$ cat src/rtl/maze_pkg.sv
// maze_pkg: shared constants, field slices and state enum
// for the maze map loader and its position checker.
package maze_pkg;

  localparam int MAP_WORDS = 10;
  localparam int ROW_W = 8;
  localparam int ADDR_W = 4;
  localparam logic [ADDR_W-1:0] ADDR_START = 4'b1000;
  localparam logic [ADDR_W-1:0] ADDR_END = 4'b1001;

  localparam int POS_W = 6;
  localparam int ROW_HI = 5;
  localparam int ROW_LO = 3;
  localparam int COL_HI = 2;
  localparam int COL_LO = 0;

  typedef enum logic [1:0] {
    S_IDLE,
    S_FETCH,
    S_DRAIN,
    S_CHECK
  } ld_state_t;

endpackage

$ cat src/rtl/maze_loader_if.sv
// maze_loader_if: map ROM bank bus, one-hot enables,
// shared word address and per-ROM read data lanes.
interface maze_loader_if
  import maze_pkg::*;
#(
  parameter int NUM_MAPS = 4
);

  logic [NUM_MAPS-1:0] en;
  logic [ADDR_W-1:0] addr;
  logic [ROW_W*NUM_MAPS-1:0] data;

  modport master (
    output en,
    output addr,
    input data
  );

  modport slave (
    input en,
    input addr,
    output data
  );

endinterface

$ cat src/rtl/maze_pos_check.sv
// maze_pos_check: flags a map whose start or end cell is
// closed, or whose start and end coincide.
module maze_pos_check
  import maze_pkg::*;
(
  input logic [63:0] maze_bits,
  input logic [POS_W-1:0] start_pos,
  input logic [POS_W-1:0] end_pos,
  output logic fail
);

  logic s_open;
  logic e_open;

  assign s_open = maze_bits[{start_pos[ROW_HI:ROW_LO],
                             start_pos[COL_HI:COL_LO]}];
  assign e_open = maze_bits[{end_pos[ROW_HI:ROW_LO],
                             end_pos[COL_HI:COL_LO]}];

  assign fail = ~s_open | ~e_open | (start_pos == end_pos);

endmodule

$ cat src/rtl/maze_loader.sv
// maze_loader: reads one 10-word map ROM into the register image.
// Define MAZE_LOADER_CHECK_EN to reject bad start/end positions.
module maze_loader
  import maze_pkg::*;
#(
  parameter int NUM_MAPS = 4,
  parameter int SEL_W = 2
) (
  input logic clk,
  input logic rst_n,
  input logic load_req,
  input logic [SEL_W-1:0] map_sel,
  maze_loader_if.master rom,
  output logic [63:0] maze_bits,
  output logic [POS_W-1:0] start_pos,
  output logic [POS_W-1:0] end_pos,
  output logic busy,
  output logic done,
  output logic err,
  output logic map_valid
);

  localparam logic [SEL_W:0] N_MAPS = (SEL_W+1)'(NUM_MAPS);

  ld_state_t state;
  ld_state_t state_n;

  logic [SEL_W-1:0] sel_q;
  logic bad_q;
  logic sel_ok;
  logic accept;
  logic reject;
  logic pos_fail;
  logic err_n;
  logic [ROW_W-1:0] word;
  logic [ADDR_W-1:0] slot;

  assign sel_ok = {1'b0, map_sel} < N_MAPS;
  assign word = rom.data[ROW_W*sel_q +: ROW_W];
  assign slot = rom.addr - 4'd1;

`ifdef MAZE_LOADER_CHECK_EN
  maze_pos_check u_pos_check (
    .maze_bits(maze_bits),
    .start_pos(start_pos),
    .end_pos(end_pos),
    .fail(pos_fail)
  );
`else
  assign pos_fail = 1'b0;
`endif

  // a bad select leaves the old image, so its check is moot
  assign err_n = bad_q | pos_fail;

  // state register
  always_ff @(posedge clk) begin
    if (!rst_n) state <= S_IDLE;
    else state <= state_n;
  end

  // next-state and load/reject decode
  always_comb begin
    state_n = state;
    accept = 1'b0;
    reject = 1'b0;
    unique case (state)
      S_IDLE: begin
        if (load_req) begin
          if (sel_ok) begin
            accept = 1'b1;
            state_n = S_FETCH;
          end else begin
            reject = 1'b1;
            state_n = S_CHECK;
          end
        end
      end
      S_FETCH: begin
        if (rom.addr == ADDR_END) state_n = S_DRAIN;
      end
      S_DRAIN: state_n = S_CHECK;
      S_CHECK: state_n = S_IDLE;
      default: state_n = S_IDLE;
    endcase
  end

  // ROM sequencing, image capture and status outputs
  always_ff @(posedge clk) begin
    if (!rst_n) begin
      rom.en <= '0;
      rom.addr <= '0;
      sel_q <= '0;
      bad_q <= 1'b0;
      maze_bits <= '0;
      start_pos <= '0;
      end_pos <= '0;
      busy <= 1'b0;
      done <= 1'b0;
      err <= 1'b0;
      map_valid <= 1'b0;
    end else begin
      done <= 1'b0;
      unique case (state)
        S_IDLE: begin
          busy <= 1'b0;
          if (accept) begin
            busy <= 1'b1;
            map_valid <= 1'b0;
            rom.en <= NUM_MAPS'(1) << map_sel;
            rom.addr <= '0;
            sel_q <= map_sel;
            bad_q <= 1'b0;
          end else if (reject) begin
            busy <= 1'b1;
            bad_q <= 1'b1;
          end
        end
        S_FETCH: begin
          if (rom.addr != '0) begin
            if (slot == ADDR_START)
              start_pos <= word[POS_W-1:0];
            else
              maze_bits[{slot[2:0], 3'b000} +: ROW_W] <= word;
          end
          if (rom.addr == ADDR_END) rom.en <= '0;
          else rom.addr <= rom.addr + 4'd1;
        end
        S_DRAIN: begin
          end_pos <= word[POS_W-1:0];
        end
        S_CHECK: begin
          done <= 1'b1;
          err <= err_n;
          map_valid <= ~err_n;
        end
        default: ;
      endcase
    end
  end

endmodule

$ cat src/flat_wrapper.sv
// flat-port wrapper written by rule: the top's interface ports become plain ports
module maze_loader_flat import maze_pkg::*;
#(
  parameter int NUM_MAPS = 4,
  parameter int SEL_W = 2
)
  (clk, rst_n, load_req, map_sel, maze_bits, start_pos, end_pos, busy, done, err, map_valid, rom_en, rom_addr, rom_data);
  maze_loader_if #(.NUM_MAPS(NUM_MAPS)) rom_i ();
  input logic clk;
  input logic rst_n;
  input logic load_req;
  input logic [SEL_W-1:0] map_sel;
  output logic [63:0] maze_bits;
  output logic [POS_W-1:0] start_pos;
  output logic [POS_W-1:0] end_pos;
  output logic busy;
  output logic done;
  output logic err;
  output logic map_valid;
  output wire logic [$bits(rom_i.en)-1:0] rom_en;
  output wire logic [$bits(rom_i.addr)-1:0] rom_addr;
  input wire logic [$bits(rom_i.data)-1:0] rom_data;
  assign rom_en = rom_i.en;
  assign rom_addr = rom_i.addr;
  assign rom_i.data = rom_data;
  maze_loader #(.NUM_MAPS(NUM_MAPS), .SEL_W(SEL_W)) u_core (.clk(clk), .rst_n(rst_n), .load_req(load_req), .map_sel(map_sel), .rom(rom_i), .maze_bits(maze_bits), .start_pos(start_pos), .end_pos(end_pos), .busy(busy), .done(done), .err(err), .map_valid(map_valid));
endmodule
$ cat config.mk
export PLATFORM = ihp-sg13g2
export DESIGN_NAME = maze_loader_flat
export DESIGN_NICKNAME = d
export VERILOG_FILES = /design/src/rtl/maze_pkg.sv /design/src/rtl/maze_loader_if.sv /design/src/rtl/maze_pos_check.sv /design/src/rtl/maze_loader.sv /design/src/flat_wrapper.sv
export SDC_FILE = /design/constraint.sdc
export NUM_CORES = 1
export LEC_CHECK = 0
export BUFFER_PORTS_ARGS = -buffer_cell sg13g2_buf_2
export CORE_MARGIN = 25
export CORE_UTILIZATION = 30
export DETAILED_ROUTE_END_ITERATION = 10
export HOLD_SLACK_MARGIN = 0.08
export PLACE_DENSITY = 0.53
export SLEW_MARGIN = 10
export SYNTH_ARGS = -nofsm -noshare
export SYNTH_HDL_FRONTEND = slang
export SYNTH_SLANG_ARGS = --single-unit
$ cat constraint.sdc
create_clock -name clk -period 1.1 [get_ports clk]
set_input_delay 0.165 -clock clk [delete_from_list [all_inputs] [get_ports clk]]
set_output_delay 0.165 -clock clk [all_outputs]
set_load 0.005 [all_outputs]
==> impl_metrics.tcl, run 1 <==
set metrics [dict create \
    rsz0062_at_grt "no" \
    yosysSeqAreaShare_pct 60.0 \
    min_path_cells 3 \
    fin_crit_sh_pct 92.0 \
    stdcell_count 681 \
    antenna_cells 0 \
    cap_violations 0 \
    fmax_mhz 988 \
    synth_area_leaders "dfrbpq_1 60%, o21ai_1 10%, nand2_1 6.3%" \
    failed_checks "fanout limit" \
    synthTopCellsByCount "91 x dfrbpq_1, 83 x o21ai_1, 65 x nand2_1, 61 x inv_1, 25 x nand3_1" \
    reg2reg_depth 6 \
    cts_buffers 17 \
    dp_cells 650 \
    yosys.cell_types.count 27 \
    netlist.area_leader.share_pct 60.0 \
    avgSynthCellArea_um2 17.9 \
    wl_um 18900 \
    drc 0 \
    synth_seq_cells 91 \
    cts_buffer_depth 2 \
    drtIter0Drc 173 \
    crit_start "u_core.state[1]" \
    ys_dominant_reg_cell "dfrbpq_1" \
    gr-usage-all-layers_pct 6.04 \
    cts-root-buf "buf_8" \
    drtAntennaViolNets 0 \
    finalHoldViolCount 0 \
    critPathKind "reg2reg" \
    num_rows 41 \
    powerDensity_nw_per_um2 788 \
    layout_min_cycle_time_ps 1010 \
    tapCellCount 0 \
    setup_tns_ps 0 \
    post-synth-top-area-cell "dfrbpq_1" \
    power_mw 8.13 \
    min_from "load_req" \
    syn_area_um2 7430 \
    worstPathMaxFanout 7 \
    worst_clock_skew_ps 9.00 \
    syn2layout_area_growth_pct 39.0 \
    tightest_slew_ps 254 \
    worstPathRequired_ps 1270 \
    vdd_ir_drop_max_v 0.00649 \
    overflow 0 \
    cts_tree "done" \
    vias 3491 \
    hold_path_class "in2reg" \
    cts.htree.levels 4 \
    die_x_um 207 \
    grt_pass1_vias 3822 \
    core_um2 24300 \
    io_pins 125 \
    dr.pass1.iters 4 \
    start_util_pct 30.6 \
    antenna_found_initial 0 \
    r2r-start "u_core.state[1]" \
    drv_slew 0 \
    status "finished, violations left" \
    wl_per_cell_um 27.8 \
    setup_viol 0 \
    utilization_pct 42.6 \
    clk_pin_slew_worst_paths_ps 30 \
    synth_most_common_cell "dfrbpq_1" \
    die_h_um 207 \
    viasPerCell 5.13 \
    ys_warn_count 1 \
    start_kind "flop" \
    clk_latency_ps 300 \
    dp_hpwl_um 15200 \
    clock_sinks 91 \
    layout-drive-gt1-share_pct 26.0 \
    place_congestion 0.522 \
    arrival_ps 1180 \
    grt_max_degree 17 \
    syn-instance-count 416 \
    drv_fanout 1 \
    power.leakage_nw 924 \
    relSlewSlack_pct 89.9 \
    final_nets 715 \
    grt_pass1_wl_um 28100 \
    numPortBuffers 123 \
    endpoint_kind "flop" \
    die_area_um2 43000 \
]
## routing by layer
| layer | wire length (um) | up-vias | share of wire (%) | GRT usage, % |
|---|---|---|---|---|
| Metal2 | 10500 | 1586 | 55 | 15.1 |
| Metal3 | 8360 | 16 | 44 | 9.62 |
| Metal1 | - | 1889 | - | - |
| Metal5 | 0 | - | 0 | 0 |
| Metal4 | 90 | 0 | 0.48 | 0 |
## cell families after synthesis
kind of cell	Yosys count	synth area share (%)
simple gates	132	15.9
compound gates	93	11.4
flops	91	60.0
buf+inv	85	7.32
mux	11	4.83
xor+xnor	2	0.391
other cells	2	0.195
## area by class of cell
cell class | instances | area (um2)
fill | 1516 | 13900
sequential | 91 | 4460
multi-input combinational | 238 | 2420
timing repair buffer | 177 | 1670
clock buffer | 17 | 749
tie | 92 | 668
inverter | 61 | 332
clock inverter | 5 | 27.2
## stage by stage
stage                     area [um2]  hold slack (ps)  setup WS [ps]
after floorplan                 8080              275           41.8
after global placement          9410              278           22.3
after detailed placement        9410              281          -12.8
after CTS                      10200             94.2           19.9
after global routing           10300              110           6.25
final                          10300              112           88.3
## repair_timing
action                     CTS  global route
setup endpoints to repair    2            73
pin swaps                    1             6
hold endpoints to repair     2             0
setup buffers                2             5
gates resized for setup      1            10
hold buffers                 2             0
## power by group
| group | internal (mW) | switching (mW) |
|---|---|---|
| Sequential | 4.51 | 0.0132 |
| Combinational | 0.164 | 0.254 |
| Clock | 2.19 | 1.00 |
| Total | 6.87 | 1.27 |
## layout by cell type, fill, tap and decap left out, types with 8 or more instances in the layout
master      n
buf_2     136
tiehi      91
dfrbpq_1   89
o21ai_1    83
inv_1      66
nand2_1    64
buf_1      28
nand3_1    25
buf_16     16
a21oi_1    10
mux4_1      8
## critical path, cell delays in order, from the launching register on
cell	delay, ps
dfrbpq_1	180
buf_1	130
nor2b_1	100
buf_2	130
o21ai_1	110
or3_1	170
a21oi_1	70
## state kept, by name (all words and copies together), names as in the netlist
signal	count
u_core.start_pos	6
u_core.maze_bits	64
u_core.map_valid	1
u_core.done	1
u_core.rom.en	4
u_core.rom.addr	4
u_core.state	2
u_core.end_pos	6
u_core.sel_q	2
u_core.busy	1
## path summary, 6_finish.rpt
check                               to  slack (ps)
hold / removal         u_core.state[0]         110
setup / recovery    u_core.rom.addr[1]          90
hold reg to reg   u_core.maze_bits[58]         290
setup reg to reg    u_core.rom.addr[1]          90
Note: power is estimated with default switching activity, not from simulation.
==> run 2: changes to the inputs <==
--- a/config.mk
+++ b/config.mk
@@ -10,7 +10,7 @@
 export CORE_UTILIZATION = 30
 export DETAILED_ROUTE_END_ITERATION = 10
 export HOLD_SLACK_MARGIN = 0.08
-export PLACE_DENSITY = 0.53
+export PLACE_DENSITY = 0.51
 export SLEW_MARGIN = 10
 export SYNTH_ARGS = -nofsm -noshare
 export SYNTH_HDL_FRONTEND = slang
==> constraint.sdc (replaced) <==
create_clock -name clk -period 1.03 [get_ports clk]
set_input_delay 0.1545 -clock clk [delete_from_list [all_inputs] [get_ports clk]]
set_output_delay 0.1545 -clock clk [all_outputs]
set_load 0.005 [all_outputs]
==> run 2 against run 1 <==
Effect of this change: the flow still finishes with violations (fanout limit); sequential share of layout area fell by 1.9 points; global-route usage barely moved; maximum frequency rose by 1.2%; total power rose by 9.4%; clock-buffer cell count rose by 10; critical path type unchanged; largest power group unchanged.
==> impl_metrics.tcl, run 2 (same netlist as run 1, synthesis figures left out) <==
set metrics [dict create \
    status "finished, violations left" \
    failed_checks "fanout limit" \
    grt_pass1_wl_um 28200 \
    switching_share_pct 15.9 \
    cts_tree "done" \
    setup_viol 0 \
    power_switching_mw 1.41 \
    seq_power_share_pct 54.3 \
    relSlewSlack_pct 88.6 \
    antenna_cells 0 \
    min_from "load_req" \
    largestRegisters "u_core.maze_bits (64), u_core.end_pos (6), u_core.start_pos (6)" \
    hold_path_class "in2reg" \
    syn2layout_area_growth_pct 45.5 \
    wl_um 19100 \
    viasPerCell 5.02 \
    reg2reg_to "u_core.maze_bits[41]" \
    drv_slew 0 \
    cp_common_cell "buf_8" \
    worst_clock_skew_ps 6.80 \
    place_congestion 0.548 \
    grt_pass1_vias 3876 \
    cap_violations 0 \
    layout-drive-gt1-share_pct 28.1 \
    comb_power_share_pct 5.7 \
    worstPathMaxFanout 8 \
    min_path_cells 3 \
    cts.htree.levels 4 \
    finalHoldViolCount 0 \
    rsz0062_at_grt "yes" \
    crit_start "u_core.state[0]" \
    rrSetupSlack_ps 30 \
    start_kind "flop" \
    tapCellCount 0 \
    crit_path_top_delay_cell "dfrbpq_2" \
    layout_commonest_cell "buf_2" \
    vdd_ir_drop_max_v 0.0148 \
    final_nets 735 \
    cpPeakStageDelay_ps 210 \
    grt_max_degree 17 \
    clock_sinks 91 \
    gr-usage-all-layers_pct 6.02 \
    stdcell_count 711 \
    endpoint_kind "flop" \
    die_area_um2 43000 \
    num_rows 41 \
    arrival_ps 1170 \
    utilization_pct 44.6 \
    clkPwrFrac_pct 40.0 \
    die_h_um 207 \
    dp_cells 660 \
    worstPathCellList "nand3b_1 > buf_8 > buf_1 > nor3_2 > buf_8 > nand2_1 > o21ai_1" \
    worstHoldEndpoint "u_core.state[0]" \
    wl_per_cell_um 26.8 \
    drv_fanout 1 \
    dr.pass1.iters 4 \
    drtAntennaViolNets 0 \
    clk_latency_ps 300 \
    overflow 0 \
    tightest_slew_ps 285 \
    powerDensity_nw_per_um2 823 \
    dp_hpwl_um 15300 \
    cts_buffer_depth 2 \
    power.leakage_nw 904 \
    numPortBuffers 123 \
    worstPathRequired_ps 1200 \
    r2r-start "u_core.state[0]" \
    start_util_pct 30.6 \
    largest_reg_flops 64 \
    reg2reg_depth 7 \
    cts_buffers 17 \
    die_x_um 207 \
    io_pins 125 \
    vias 3568 \
    layout_common_cells "135 x buf_2, 91 x tiehi, 85 x dfrbpq_1, 83 x o21ai_1, 66 x inv_1" \
    drc 0 \
    clk_pin_slew_worst_paths_ps 30 \
    top_register "u_core.maze_bits" \
    cts-root-buf "buf_8" \
    core_um2 24300 \
    drtIter0Drc 215 \
    intPower_mw 7.49 \
    fin_crit_sh_pct 97.1 \
    layout_min_cycle_time_ps 1000 \
    fmax_mhz 1000 \
    critPathKind "reg2reg" \
    power_mw 8.90 \
    antenna_found_initial 0 \
]
[run 2: cell count changes in the layout (fill, tap and decap cells not counted), sizes merged]
cell | before | now
buf | 192 | 222
[run 2: repair_timing]
action	CTS	global route
gates resized for setup	2	23
cloned	0	0
hold buffers	2	0
hold endpoints to repair	1	0
endpoints found under the setup margin	11	61
setup buffers	1	16
pin swaps	0	21
[run 2: how the worst max path moves through the flow]
stage / end / slack [ps]
floorplan: u_core.maze_bits[61] / -2
global placement: u_core.maze_bits[53] / 0.03
detailed placement: u_core.maze_bits[56] / -10
CTS: u_core.start_pos[5] / 2
global route: u_core.maze_bits[41] / -40
finish: u_core.maze_bits[41] / 30
[run 2: power by group through the flow]
stage | clock (mW) | sequential [mW] | combinational [mW]
floorplan | 0 | 4.87 | 0.223
global placement | 0 | 4.88 | 0.476
detailed placement | 0 | 4.88 | 0.479
CTS | 3.64 | 4.84 | 0.491
global route | 3.78 | 4.84 | 0.564
finish | 3.56 | 4.84 | 0.506
[run 2: metrics by stage]
step                hold WS (ps)  area, um2  TNS, ps  setup slack [ps]
global placement             277       9670        0            0.0291
global route                 103      10800     -755             -39.9
CTS                         88.6      10600        0              2.22
finish                       103      10800        0              29.8
detailed placement           281       9670    -59.0             -14.4
floorplan                    265       8090    -3.51             -2.03
[run 2: layout make-up]
cell class,count,area (um2)
fillers,1495,13400
flip-flops and latches,91,4470
multi-input cells,238,2460
repair buffers,197,2030
clock buffers,27,822
tie cells,92,668
inverters,61,332
clock inverters,5,27.2
[run 2: per-layer routing]
metal	vias to the layer above	share of wire (%)	GRT usage [%]	wire length [um]
Metal2	1571	52	14.6	9970
Metal4	8	2.1	0	406
Metal5	-	0.17	0	32
Metal3	52	45	9.95	8640
Metal1	1937	-	-	-
[run 2: critical path, delay by kind of cell, from the launching register on]
kind	cells	cell delay [ps]
AOI/OAI and AO/OA	1	40
buffers and inverters	3	310
and+or+nand+nor	3	310
DFF	1	210
==> run 3: changes to the inputs <==
--- a/config.mk
+++ b/config.mk
@@ -6,12 +6,15 @@
 export NUM_CORES = 1
 export LEC_CHECK = 0
 export BUFFER_PORTS_ARGS = -buffer_cell sg13g2_buf_2
+export CELL_PAD_IN_SITES_DETAIL_PLACEMENT = 1
+export CELL_PAD_IN_SITES_GLOBAL_PLACEMENT = 1
 export CORE_MARGIN = 25
 export CORE_UTILIZATION = 30
 export DETAILED_ROUTE_END_ITERATION = 10
 export HOLD_SLACK_MARGIN = 0.08
-export PLACE_DENSITY = 0.51
-export SLEW_MARGIN = 10
+export PLACE_DENSITY = 0.62
+export REMOVE_ABC_BUFFERS = 1
+export SLEW_MARGIN = 30
 export SYNTH_ARGS = -nofsm -noshare
 export SYNTH_HDL_FRONTEND = slang
 export SYNTH_SLANG_ARGS = --single-unit
==> run 3 against run 2 <==
Effect of this change: first-iteration DRC count decreased by 22%; combinational power decreased by 4.3%; wire length increased by 2.9%; the run still ends with fanout limit unresolved; die area unchanged.
==> impl_metrics.tcl, run 3 (same netlist as run 1, synthesis figures left out) <==
set metrics [dict create \
    cap_violations 0 \
    cts_buffer_depth 2 \
    worstPathMaxFanout 6 \
    fmax_mhz 1020 \
    crit_path_top_delay_cell "dfrbpq_2" \
    arrival_ps 1150 \
    drv_slew 0 \
    finalHoldViolCount 0 \
    layout_common_cells "132 x buf_2, 91 x tiehi, 84 x dfrbpq_1, 83 x o21ai_1, 66 x inv_1" \
    wl_per_cell_um 28.4 \
    num_rows 41 \
    grt_max_degree 17 \
    wl_um 19600 \
    die_h_um 207 \
    cts-root-buf "buf_8" \
    dp_hpwl_um 15500 \
    setup_slack_ps 47.1 \
    drv_fanout 1 \
    min_from "load_req" \
    start_util_pct 30.6 \
    placedInstanceArea_um2 9690 \
    antenna_cells 0 \
    cts_buffers 17 \
    failed_checks "fanout limit" \
    vdd_ir_drop_max_v 0.0418 \
    relSlewSlack_pct 91.4 \
    drc 0 \
    final_area_um2 10600 \
    dr.pass1.iters 4 \
    setup_viol 0 \
    viasPerCell 5.01 \
    overflow 0 \
    critPathKind "reg2reg" \
    hold_path_class "in2reg" \
    core_um2 24300 \
    area.sequential_um2 4470 \
    drtIter0Drc 167 \
    powerDensity_nw_per_um2 828 \
    worstPathRequired_ps 1200 \
    final_nets 724 \
    cts_tree "done" \
    vias 3460 \
    utilization_pct 43.6 \
    grt_pass1_vias 4004 \
    clk_latency_ps 300 \
    rrSetupSlack_ps 50 \
    io_pins 125 \
    fillCellCount 1680 \
    endpoint_kind "flop" \
    pre_cts_slack_ps -38.2 \
    die_area_um2 43000 \
    worstPathCellList "nand2b_1 > buf_1 > o21ai_1 > nand3_1 > a21oi_1" \
    worst_clock_skew_ps 9.30 \
    setup_tns_ps 0 \
    top_register "u_core.maze_bits" \
    fin_crit_sh_pct 95.4 \
    antenna_found_initial 0 \
    largestRegisters "u_core.maze_bits (64), u_core.end_pos (6), u_core.start_pos (6)" \
    tightest_slew_ps 215 \
    cpPeakStageDelay_ps 210 \
    r2r-start "u_core.rom.addr[1]" \
    start_kind "flop" \
    drtAntennaViolNets 0 \
    worstHoldEndpoint "u_core.state[0]" \
    power_mw 8.76 \
    clock_sinks 91 \
    numPortBuffers 123 \
    layout_min_cycle_time_ps 983 \
    largest_reg_flops 64 \
    layout-drive-gt1-share_pct 27.8 \
    clk_pin_slew_worst_paths_ps 30 \
    grt_pass1_wl_um 29400 \
    power.leakage_nw 858 \
    rsz0062_at_grt "yes" \
    gr-usage-all-layers_pct 6.31 \
    layout_commonest_cell "buf_2" \
    status "finished, violations left" \
    cts.htree.levels 4 \
    tapCellCount 0 \
    multiInputGateArea_um2 2430 \
    die_x_um 207 \
    place_congestion 0.582 \
    reg2reg_to "u_core.rom.addr[0]" \
    syn2layout_area_growth_pct 42.4 \
    reg2reg_depth 5 \
    min_path_cells 3 \
]
[run 3: layout make-up]
type | instances | share of cell area (%)
clock buffer | 17 | 7.08
tie | 92 | 6.31
multi-input combinational | 238 | 23.0
sequential | 91 | 42.2
inverter | 61 | 3.14
clock inverter | 5 | 0.257
timing repair buffer | 186 | 18.0
[run 3: worst max path at each step]
stage / start / endpoint / slack (ps) / cells past startpoint
after floorplan: u_core.rom.addr[2] / u_core.maze_bits[24] / -190 / 3
after global placement: u_core.state[0] / u_core.maze_bits[58] / 20 / 4
after detailed placement: u_core.state[0] / u_core.maze_bits[60] / -40 / 4
after CTS: u_core.state[0] / u_core.rom.en[0] / 1 / 5
after global routing: u_core.rom.addr[1] / u_core.maze_bits[4] / -6 / 4
final: u_core.rom.addr[1] / u_core.rom.addr[0] / 50 / 5
[run 3: power breakdown]
part / internal (mW) / switching, mW
clock: 2.34 / 1.10
sequential: 4.82 / 0.0171
combinational: 0.208 / 0.276
[run 3: per-stage QoR]
step / hold WS (ps) / instances
2_1_floorplan: 239 / 482
6_report: 115 / 690
3_3_place_gp: 280 / 662
5_1_grt: 128 / 690
3_5_place_dp: 282 / 662
4_1_cts: 98.8 / 686
[run 3: worst max-delay path, delay by kind of cell (launching register included)]
family / cells / cell delay [ps]
compound gates: 2 / 290
flops: 1 / 210
simple gates: 2 / 240
buf+inv: 1 / 120
[run 3: repair_timing]
item / in CTS / in global routing
endpoints found under the hold margin: 1 / 0
resized for setup: 3 / 13
hold buffers: 2 / 0
pin swaps: 0 / 6
endpoints found under the setup margin: 16 / 51
setup buffers: 0 / 4
[run 3: metal layers]
metal | GRT usage [%] | wire length (um) | up-vias
Metal3 | 10.4 | 9150 | 8
Metal4 | 0 | 46 | 0
Metal5 | 0 | 0 | -
Metal1 | - | - | 1916
Metal2 | 15.3 | 10400 | 1536
